File: src/rtl/readback_snapshot_sync.sv
// rtl/readback_snapshot_sync.sv - request/ack front end that snapshots readback mux A/B words
module readback_snapshot_sync #(
  parameter int unsigned SETTLE_CYCLES  = 4,
  parameter logic [31:0] IDLE_ADDR      = 32'd0,
  parameter bit          RETURN_TO_IDLE = 1'b1
) (
  input  logic        aclk,
  input  logic        reset,
  input  logic [31:0] ps_addr,
  input  logic        ps_req,
  output logic [31:0] config_addr,
  input  logic [31:0] rb_dataA,
  input  logic [31:0] rb_dataB,
  output logic [31:0] snap_dataA,
  output logic [31:0] snap_dataB,
  output logic        ps_ack,
  output logic [15:0] snap_seq,
  output logic        busy
);

  localparam int unsigned EFF_SETTLE = (SETTLE_CYCLES < 2) ? 2 : SETTLE_CYCLES;
  localparam logic [7:0]  CNT_LOAD   = 8'(EFF_SETTLE - 1);

  typedef enum logic {IDLE, SETTLE} state_t;

  state_t      state;
  logic        req_m;
  logic        req_s;
  logic        req_lat;
  logic [7:0]  cnt;
  logic [31:0] last_addr;
  logic [31:0] idle_addr;

  assign idle_addr = RETURN_TO_IDLE ? IDLE_ADDR : last_addr;

  // Pending is a level compare (req_s vs ps_ack), so toggles that land while
  // busy collapse by parity and are picked up on the next IDLE cycle.
  always_ff @(posedge aclk or posedge reset) begin
    if (reset) begin
      state       <= IDLE;
      req_m       <= 1'b0;
      req_s       <= 1'b0;
      req_lat     <= 1'b0;
      cnt         <= 8'd0;
      last_addr   <= IDLE_ADDR;
      config_addr <= IDLE_ADDR;
      snap_dataA  <= 32'd0;
      snap_dataB  <= 32'd0;
      ps_ack      <= 1'b0;
      snap_seq    <= 16'd0;
      busy        <= 1'b0;
    end else begin
      req_m <= ps_req;
      req_s <= req_m;
      case (state)
        IDLE: begin
          if (req_s != ps_ack) begin
            last_addr   <= ps_addr;
            config_addr <= ps_addr;
            req_lat     <= req_s;
            cnt         <= CNT_LOAD;
            busy        <= 1'b1;
            state       <= SETTLE;
          end else begin
            config_addr <= idle_addr;
          end
        end
        SETTLE: begin
          if (cnt == 8'd0) begin
            snap_dataA  <= rb_dataA;
            snap_dataB  <= rb_dataB;
            ps_ack      <= req_lat;
            snap_seq    <= snap_seq + 16'd1;
            busy        <= 1'b0;
            config_addr <= idle_addr;
            state       <= IDLE;
          end else begin
            cnt <= cnt - 8'd1;
          end
        end
      endcase
    end
  end

endmodule

File: config.mk
export PLATFORM = asap7
export DESIGN_NAME = readback_snapshot_sync
export DESIGN_NICKNAME = d
export VERILOG_FILES = /design/src/rtl/readback_snapshot_sync.sv
export SDC_FILE = /design/constraint.sdc
export NUM_CORES = 1
export LEC_CHECK = 0
export BUFFER_PORTS_ARGS = -buffer_cell BUFx3_ASAP7_75t_R
export CAP_MARGIN = 20
export CORE_UTILIZATION = 48
export CORNER = TC
export CTS_BUF_LIST = BUFx8_ASAP7_75t_R
export CTS_CLUSTER_DIAMETER = 50
export DETAILED_ROUTE_END_ITERATION = 10
export PLACE_DENSITY = 0.87
export SYNTH_ARGS = -nofsm -noshare
export SYNTH_HDL_FRONTEND = slang
export SYNTH_SLANG_ARGS = --single-unit
File: constraint.sdc
# times in ps, capacitances in fF
create_clock -name aclk -period 330 [get_ports aclk]
set_input_delay 16.5 -clock aclk [delete_from_list [all_inputs] [get_ports aclk]]
set_output_delay 16.5 -clock aclk [all_outputs]
set_load 1 [all_outputs]
* Yosys cells after proc, flatten, opt, wreduce, memory -nomap -nowiden
Cells that the tools add are included.
Cells by class: $add $sub $neg 2, equality and inequality tests 4, mux-type cells 12, bitwise gates (word level) 1, reduce and logical (&&, ||, !) cells 5
Operators by type and width (number):
- $mux W32 | 2
- $pmux W32 S2 | 1
- $add A16 B1 Y16 const B | 1
- $mux W8 | 2
- $pmux W8 S2 | 1
- $logic_not A8 Y1 | 1
- $reduce_and A2 Y1 | 4
- $sub A8 B1 Y8 const B | 1
- $mux W1 | 4
- $ne A2 B2 Y1 const B | 2
- $pmux W1 S2 | 2
- $ne A2 B1 Y1 const B | 1
- $ne A1 B1 Y1 | 1
- $not A1 Y1 | 1
Storage, ports and cells: bits in registers 126, bits of input ports 99, output and inout port bits 114

* Logic depth before layout (Yosys ltp)
Gate-level depths: netlist of run 1.
depth in word-level cells 3, gate-level depth with buffers 7

* Least setup slack after synthesis of run 1
OpenSTA, ideal clock, no wires.
path type register to register, start point reg cnt[0], end point reg snap_dataB[10], setup time 18.8 ps, data arrival time 249.0 ps, required time 311.2 ps, setup slack 62.2 ps, cell stages (with the launch flop) 8, buffers on the path 3, period minus slack after synthesis 267.8 ps, cell sequence DFFASRHQNx1 > AND3x1 > BUFx2 > NAND3x2 > BUFx3 > BUFx4f > NAND2x1 > OA21x2
Between the ends: longest elaborated chain between the ends 2
RTL lines:
- start, declared | RTL line 30 | logic [7:0] cnt;
- start signal, assigned | RTL line 78 | cnt <= cnt - 8'd1;
- $logic_not A8 Y1 | RTL line 69 | if (cnt == 8'd0) begin
- $reduce_and A2 Y1 (no line)
- end signal, assigned | RTL line 71 | snap_dataB <= rb_dataB;
- end, declared | RTL line 15 | output logic [31:0] snap_dataB,
No other way between the ends. A chain may end at the register's enable or synchronous reset.

* Worst setup path after layout of run 1
start point reg cnt[1], end point reg snap_dataB[27]
Same word-level chain as after synthesis.

==> impl_metrics.ini, run 1 <==
[sta]
finalCritPeriodShare_pct = 92.0
finalHoldViolCount = 0
rsz0062_at_grt = no
worst-slew-pin-transition_ps = 164
setup_violations = 0
relSlewSlack_pct = 48.6
fmax_mhz = 3290
finalSetupTns_ps = 0
period_minus_slack_ps = 304
setup_ws_ps = 26.4
final.setup_skew_ps = 4.55
finalMaxSlewViolations = 0

[worst_hold_path]
worstHoldPathType = primary input to register
min_path_cells = 4
min_to = req_m$_DFF_PP0_
hold_start = ps_req

[placement]
place_inst = 924
place_ws_ps = 36.0
place_area_um2 = 106
io_buffers = 212
dp_hpwl_um = 1310
gp_congestion = 0.583

[synth]
netlist_area_um2 = 80.4
synth_commonest_cells = DFFASRHQNx1 (126), INVx1 (122), NAND2x1 (67), OA21x2 (67), AO32x1 (32)
synth.avg_cell_area_um2 = 0.157
synth.area.top_cells = DFFASRHQNx1 (59%), OA21x2 (8.5%), NAND2x1 (7.3%), INVx1 (6.6%), AO32x1 (4.6%)
synthCells = 512
yosysWarnings = 1
synth.top_cell.area_share_pct = 59.4
yosys.area.top_type = DFFASRHQNx1
synth_ff_type = DFFASRHQNx1
synth_cell_types = 31
async_reset_ff_share_pct = 100
yosys.cell_count.top_type = DFFASRHQNx1
ys_seq_area_share_pct = 59.4
synth_seq_cells = 126

[critical_path]
path_max_fanout = 46
reg2regPathDepth = 5
worstPathArrival_ps = 346
regToRegStartpoint = cnt[1]$_DFFE_PP0P_
r2r-end = snap_dataB[27]$_DFFE_PP0P_
crit_type = register to register
start_kind = register
end_kind = register
worst_ep_required_time_ps = 372
reg2reg_slack_ps = 26

[drt]
antenna_left = 0
vias_per_cell = 5.90
wl_per_cell_um = 1.78
first_pass_iters = 5
wirelength_um = 2060
drc = 0
vias = 6801
first_iter_violations = 179

[grt]
grt_max_degree = 50
grt_pass1_vias = 6733
grt-ovfl-total = 0
gr-usage-all-layers_pct = 11.4
grt_pass1_wl_um = 3280

[clocking]
clk_latency_ps = 62
cts_made_buffers = 17
cts_root_buf = BUFx8
tritoncts = done
htreeDepth = 4
clock_sinks = 126
cts_buffer_depth = 2
cts_resized = 0
clkSlewWorstSetupHoldPaths_ps = 16

[power_and_ir_drop]
ir_drop_mv = 5.35
p_leak_nw = 91.4
pwr_density_cell_mw_per_mm2 = 17600

[final_layout]
nFillCells = 651
fin_cells = 1153
seq_area_um2 = 47.8
synthToLayoutAreaGrowth_pct = 55.0
stdcell_area_um2 = 125
layout-drive-gt1-share_pct = 50.9
diodes = 0
layout.nets = 1145
multi_input_area_um2 = 24.7

[die]
coreArea_um2 = 164
std_cell_rows = 47
die_h_um = 14.9
pin_count = 213
start_util_pct = 49.1
die_w_um = 14.9
die_area_um2 = 223

[run_status]
status = complete, no violations

[job]
max_cap_viol_count = 0
timing repair:
action | in CTS | in global routing
hold endpoints to repair | 144 | 49
setup buffers | 0 | 0
hold buffers | 192 | 5
cell families after synthesis:
family | Yosys count | synth area share, %
flip-flops | 126 | 59.4
other | 1 | 0.0544
buffers and inverters | 152 | 9.79
AO/OA/AOI/OAI | 118 | 15.7
XOR/XNOR | 17 | 3.50
AND/OR/NAND/NOR | 98 | 11.6
critical path, stage by stage (launching register included):
cell	delay, ps
DFFASRHQNx1	72
AND3x1	60
NAND3x2	41
BUFx6f	51
NAND2x1	22
OA21x2	24
worst max-delay path by stage:
| stage | start | endpoint | slack [ps] | depth (start not counted) |
|---|---|---|---|---|
| detailed placement | cnt[1]$_DFFE_PP0P_ | snap_dataA[0]$_DFFE_PP0P_ | 36 | 5 |
| CTS | cnt[1]$_DFFE_PP0P_ | snap_dataB[27]$_DFFE_PP0P_ | 32 | 5 |
| floorplan | cnt[0]$_DFFE_PP0P_ | snap_dataB[10]$_DFFE_PP0P_ | 62 | 7 |
| global route | cnt[1]$_DFFE_PP0P_ | snap_dataB[29]$_DFFE_PP0P_ | 11 | 5 |
| global placement | cnt[1]$_DFFE_PP0P_ | snap_dataB[29]$_DFFE_PP0P_ | 41 | 5 |
| finish | cnt[1]$_DFFE_PP0P_ | snap_dataB[27]$_DFFE_PP0P_ | 26 | 5 |
state kept, by name, indices dropped and copies added (netlist names):
signal       flops
snap_dataA      32
config_addr     32
snap_seq        16
state            1
busy             1
cnt              8
ps_ack           1
req_s            1
req_m            1
req_lat          1
snap_dataB      32
final cells by class:
type / instances / area share [%]
clock buffers: 20 / 2.81
clock inverters: 12 / 0.667
inverters: 122 / 4.31
multi-input cells: 233 / 19.8
flip-flops and latches: 126 / 38.3
well taps: 94 / 2.20
tie cells: 126 / 4.42
repair buffers: 420 / 27.4
power by group:
part / internal (mW) / total [mW] / leakage [nW] / switching [mW]
Clock: 0.216 / 0.394 / 5.62 / 0.178
Sequential: 0.682 / 0.812 / 21.6 / 0.129
Combinational: 0.557 / 0.981 / 64.2 / 0.425
cells in the final DEF, fill, tap and decap left out, drive strengths merged:
cell and n:
AND2 2, AND3 3, AND5 2, AO21 9, AO22 1, AO32 32, AOI21 2, AOI22 1
BUF 440, DFFASRHQN 126, INV 134, NAND2 67, NAND3 2, NOR2 2, OA21 67, OA211 1
OA22 1, OAI21 4, OR2 3, OR3 6, OR4 6, OR5 5, TIEHI 126, XNOR2 16
XOR2 1
per-layer routing:
metal / track usage (%) / vias to the layer above / wire length (um)
M5: 5.04 / 0 / 138
M4: 4.07 / 158 / 224
M6: 0 / 0 / 0
M3: 24.9 / 562 / 1090
M2: 21.8 / 3525 / 607
M7: 0 / - / 0
M1: - / 2556 / -
per-stage QoR:
step / util (%) / hold slack [ps] / power, mW
2_1_floorplan: - / 6.12 / 1.42
3_3_place_gp: 64.7 / 20.6 / 1.73
3_5_place_dp: 64.7 / 20.7 / 1.75
4_1_cts: 75.9 / -22.1 / 2.18
5_1_grt: 76.1 / 3.17 / 2.26
6_report: 76.1 / 4.79 / 2.19
No activity file was read; power rests on OpenSTA's default activity.
==> inputs of run 2 (changes only) <==
- GPL_TIMING_DRIVEN: default -> 0
==> run 2 against run 1 <==
Register-to-register slack improved by 4 ps. Critical path type unchanged. Wire length rose by 8.0%. Sequential power barely moved. Non-clock buffer count rose by 22. Die area did not move. Sequential cell count did not move. Critical endpoint is now snap_dataB[13]$_DFFE_PP0P_. Clock skew barely moved. Via count rose by 4.9%. Maximum frequency rose by 1.5%.
==> impl_metrics.ini, run 2 (same netlist as run 1, synthesis figures left out) <==
[clocking]
tritoncts = done
htreeDepth = 4
cts_made_buffers = 17
clkSlewWorstSetupHoldPaths_ps = 15
cts_buffer_depth = 2
cts_root_buf = BUFx8
clock_sinks = 126
clk_latency_ps = 62
cts_resized = 0

[drt]
wl_per_cell_um = 1.89
antenna_left = 0
first_iter_violations = 163
drc = 0
vias = 7135
vias_per_cell = 6.08
first_pass_iters = 4
wirelength_um = 2220

[final_layout]
diodes = 0
final_cell_mix = BUFx3 (220), BUFx2 (216), DFFASRHQNx1 (126), TIEHIx1 (126), INVx1 (124)
layout-drive-gt1-share_pct = 51.6
reg_top3 = config_addr: 32 flops, snap_dataA: 32 flops, snap_dataB: 32 flops
layout.nets = 1167
stdcell_area_um2 = 127
fin_cells = 1173
synthToLayoutAreaGrowth_pct = 57.5
final_common_cell = BUFx3

[grt]
grt-ovfl-total = 0
grt_max_degree = 61
grt_pass1_wl_um = 3530
grt_pass1_vias = 7197
gr-usage-all-layers_pct = 12.5

[worst_hold_path]
hold_start = ps_req
worstHoldPathType = primary input to register

[sta]
fmax_mhz = 3340
setup_violations = 0
rsz0062_at_grt = no
setup_ws_ps = 30.9
worst-slew-pin-transition_ps = 113
finalMaxSlewViolations = 0
relSlewSlack_pct = 64.8
finalCritPeriodShare_pct = 90.6
period_minus_slack_ps = 299
finalHoldViolCount = 0
finalSetupTns_ps = 0
hold_ws_ps = 7.04
final.setup_skew_ps = 4.58

[critical_path]
worst_ep_required_time_ps = 373
end_kind = register
path_max_fanout = 10
crit_path_start = cnt[0]$_DFFE_PP0P_
cp_slowest_cell = DFFASRHQNx1
path_cells = AND3x1 > BUFx2 > NAND3x2 > BUFx3 > BUFx4f > NAND2x1 > OA21x2
r2r-end = snap_dataB[13]$_DFFE_PP0P_
reg2reg_slack_ps = 31
crit_type = register to register
start_kind = register
regToRegStartpoint = cnt[0]$_DFFE_PP0P_
worstPathArrival_ps = 342
slowest_delay_ps = 77
critPathCapture = snap_dataB[13]$_DFFE_PP0P_
reg2regPathDepth = 7

[die]
die_h_um = 14.9
die_w_um = 14.9
start_util_pct = 49.1
pin_count = 213
die_area_um2 = 223
coreArea_um2 = 164
std_cell_rows = 47

[power_and_ir_drop]
internal_power_mw = 1.47
seqPwrFrac_pct = 36.6
ir_drop_mv = 5.09
swShare_pct = 33.4
pwr-share-comb_pct = 46.3
p_leak_nw = 94.8
pwr_density_cell_mw_per_mm2 = 17500
p_switching_mw = 0.740
clock_power_share_pct = 17.0

[placement]
place_area_um2 = 108
gp_congestion = 0.574
place_inst = 945
io_buffers = 212
place_ws_ps = 39.3
dp_hpwl_um = 1380

[job]
max_cap_viol_count = 0

[run_status]
status = complete, no violations
## run 2: area by class of cell
| type | instances | area [um^2] |
|---|---|---|
| Sequential cell | 126 | 47.8 |
| Inverter | 122 | 5.38 |
| Timing Repair Buffer | 412 | 33.9 |
| Clock buffer | 20 | 3.50 |
| Multi-Input combinational cell | 233 | 24.7 |
| Tie cell | 126 | 5.51 |
| Fill cell | 653 | 37.2 |
| Tap cell | 94 | 2.74 |
| Buffer | 30 | 2.54 |
| Clock inverter | 10 | 0.598 |
## run 2: worst min-delay path by stage
stage,endpoint,cells past startpoint
after floorplan,req_m$_DFF_PP0_,0
after global placement,req_m$_DFF_PP0_,1
after detailed placement,req_m$_DFF_PP0_,1
after CTS,req_m$_DFF_PP0_,3
after global routing,req_m$_DFF_PP0_,4
final,req_m$_DFF_PP0_,4
## run 2: power groups by stage
stage               Clock [mW]  Sequential [mW]  Combinational [mW]
detailed placement           0            0.814               0.967
CTS                      0.380            0.807                1.01
global route             0.395            0.821                1.07
global placement             0            0.812               0.949
floorplan                    0            0.801               0.622
finish                   0.377            0.811                1.03
## run 2: per-layer routing
layer	GRT usage [%]	vias to the layer above	wire [um]
M3	27.0	585	1170
M4	4.11	191	228
M7	0	-	0
M6	0	0	1
M1	-	2598	-
M2	23.2	3759	643
M5	6.63	2	181
## run 2: through the flow
| step | util, % | power (mW) |
|---|---|---|
| after floorplan | - | 1.42 |
| after global placement | 65.4 | 1.76 |
| after detailed placement | 66.0 | 1.78 |
| after CTS | 77.3 | 2.20 |
| after global routing | 77.3 | 2.29 |
| final | 77.3 | 2.21 |
## run 2: timing repair
action                                 CTS  global route
hold buffers                           197             1
setup buffers                            0             0
endpoints found under the hold margin  151             1
## run 2: critical path, delay by kind of cell, from the launching register on
kind,cells,cell delay (ps)
AO/OA/AOI/OAI,1,25
flip-flops,1,77
buffers and inverters,3,101
AND/OR/NAND/NOR,3,73
==> inputs of run 3 (changes only) <==
- CAP_MARGIN: 20 -> default
- CORE_UTILIZATION: 48 -> 53
- PLACE_DENSITY: 0.87 -> 0.9
- clock period: 330 -> 310 ps (I/O delays scaled with it)
==> run 3 against run 2 <==
Wire length is 4.1% higher. Sequential share of layout area decreased by 0.14 points. Register-to-register slack got worse by 19 ps. Critical endpoint is now snap_dataB[2]$_DFFE_PP0P_. Largest cell class unchanged.
==> impl_metrics.ini, run 3 (same netlist as run 1, synthesis figures left out) <==
[run_status]
status = complete, no violations

[power_and_ir_drop]
pwr-share-comb_pct = 45.7
seqPwrFrac_pct = 35.7
pwr_density_cell_mw_per_mm2 = 19100
swShare_pct = 33.6
ir_drop_mv = 5.63
clock_power_share_pct = 18.6
internal_power_mw = 1.61
p_leak_nw = 95.6
p_switching_mw = 0.815

[sta]
finalCritPeriodShare_pct = 96.1
finalSetupTns_ps = 0
final.setup_skew_ps = 4.39
finalMaxSlewViolations = 0
setup_violations = 0
worst-slew-pin-transition_ps = 114
period_minus_slack_ps = 298
relSlewSlack_pct = 64.3
fmax_mhz = 3360
rsz0062_at_grt = no
finalHoldViolCount = 0

[final_layout]
synthToLayoutAreaGrowth_pct = 58.1
stdcell_area_um2 = 127
final_common_cell = BUFx3
seq_area_um2 = 47.8
final_cell_mix = BUFx3 (222), BUFx2 (215), DFFASRHQNx1 (126), TIEHIx1 (126), INVx1 (121)
multi_input_area_um2 = 24.7
diodes = 0
nFillCells = 515
fin_cells = 1172
layout.nets = 1168
layout-drive-gt1-share_pct = 52.0
reg_top3 = config_addr: 32 flops, snap_dataA: 32 flops, snap_dataB: 32 flops

[die]
start_util_pct = 54.0
die_w_um = 14.3
std_cell_rows = 45
die_h_um = 14.3
pin_count = 213
coreArea_um2 = 149
die_area_um2 = 205

[clocking]
tritoncts = done
cts_resized = 0
clkSlewWorstSetupHoldPaths_ps = 16
clk_latency_ps = 62
clock_sinks = 126
cts_buffer_depth = 2
htreeDepth = 4
cts_root_buf = BUFx8
cts_made_buffers = 17

[grt]
grt-ovfl-total = 0
grt_pass1_vias = 7141
gr-usage-all-layers_pct = 13.8
grt_pass1_wl_um = 3630
grt_max_degree = 64

[critical_path]
worstPathArrival_ps = 342
worst_ep_required_time_ps = 354
slowest_delay_ps = 73
path_cells = AND3x1 > BUFx2 > NAND3x2 > BUFx3 > BUFx4f > NAND2x1 > OA21x2
end_kind = register
crit_type = register to register
cp_slowest_cell = DFFASRHQNx1
start_kind = register
path_max_fanout = 10

[placement]
gp_congestion = 0.578
place_area_um2 = 108
place_inst = 941
io_buffers = 212
dp_hpwl_um = 1370

[job]
max_cap_viol_count = 0

[drt]
antenna_left = 0
vias_per_cell = 6.22
vias = 7292
drc = 0
first_pass_iters = 4
wirelength_um = 2310
wl_per_cell_um = 1.97
first_iter_violations = 200

[worst_hold_path]
worstHoldPathType = primary input to async pin
-- run 3: cell types whose count changed in the layout (fill, tap and decap cells not counted) --
cell | before | now
BUFx16f | 0 | 1
BUFx2 | 216 | 215
BUFx24 | 2 | 1
BUFx3 | 220 | 222
BUFx8 | 20 | 23
INVx1 | 124 | 121
INVx2 | 4 | 2
INVx3 | 2 | 4
INVx4 | 2 | 3
INVx5 | 0 | 1
-- run 3: worst paths after layout --
check | startpoint | end | slack [ps] | cells after the start
max | cnt[1]$_DFFE_PP0P_ | snap_dataB[2]$_DFFE_PP0P_ | 12 | 7
min | reset | snap_dataA[31]$_DFFE_PP0P_ | 4 | 4
max reg2reg | cnt[1]$_DFFE_PP0P_ | snap_dataB[2]$_DFFE_PP0P_ | 12 | 7
min reg2reg | req_m$_DFF_PP0_ | req_s$_DFF_PP0_ | 49 | 1
max in group asynchronous | reset | snap_dataA[17]$_DFFE_PP0P_ | 199 | 5
min in group aclk | ps_req | req_m$_DFF_PP0_ | 8 | 4
-- run 3: layout make-up --
cell class                      count  area share, %
Clock inverter                      9          0.539
Tap cell                           90           2.06
Clock buffer                       23           3.17
Tie cell                          126           4.34
Inverter                          122           4.23
Sequential cell                   126           37.6
Timing Repair Buffer              413           26.6
Buffer                             30           2.00
Multi-Input combinational cell    233           19.5
-- run 3: metrics by stage --
step	power, mW	worst slack, ps	hold WS, ps	utilization (%)
3_5_place_dp	1.89	19.1	19.6	72.4
5_1_grt	2.49	7.31	2.13	85.3
4_1_cts	2.38	12.9	-14.5	85.2
6_report	2.42	12.1	4.47	85.3
2_1_floorplan	1.51	42.2	5.12	-
3_3_place_gp	1.87	21.3	19.6	71.9
-- run 3: critical path: cells and delay by family, from the launching register on --
kind / cells / cell delay (ps)
buf+inv: 3 / 104
flops: 1 / 73
simple gates: 3 / 73
compound gates: 1 / 25
-- run 3: power by group through the flow --
stage,Sequential (mW),Clock [mW],Combinational [mW]
2_1_floorplan,0.852,0,0.662
3_3_place_gp,0.865,0,1.01
3_5_place_dp,0.867,0,1.03
4_1_cts,0.859,0.449,1.07
5_1_grt,0.875,0.468,1.15
6_report,0.866,0.451,1.11
-- run 3: layer usage --
| layer | global-route usage [%] | wire [um] | vias up |
|---|---|---|---|
| M7 | 0 | 0 | - |
| M6 | 0 | 0 | 0 |
| M5 | 6.34 | 155 | 0 |
| M4 | 3.84 | 266 | 177 |
| M3 | 30.6 | 1250 | 717 |
| M2 | 26.5 | 637 | 3797 |
| M1 | - | - | 2601 |
-- run 3: timing repair --
| item | CTS | global route |
|---|---|---|
| endpoints found under the hold margin | 127 | 1 |
| setup endpoints to repair | 0 | 5 |
| setup buffers | 0 | 2 |
| hold buffers | 196 | 1 |
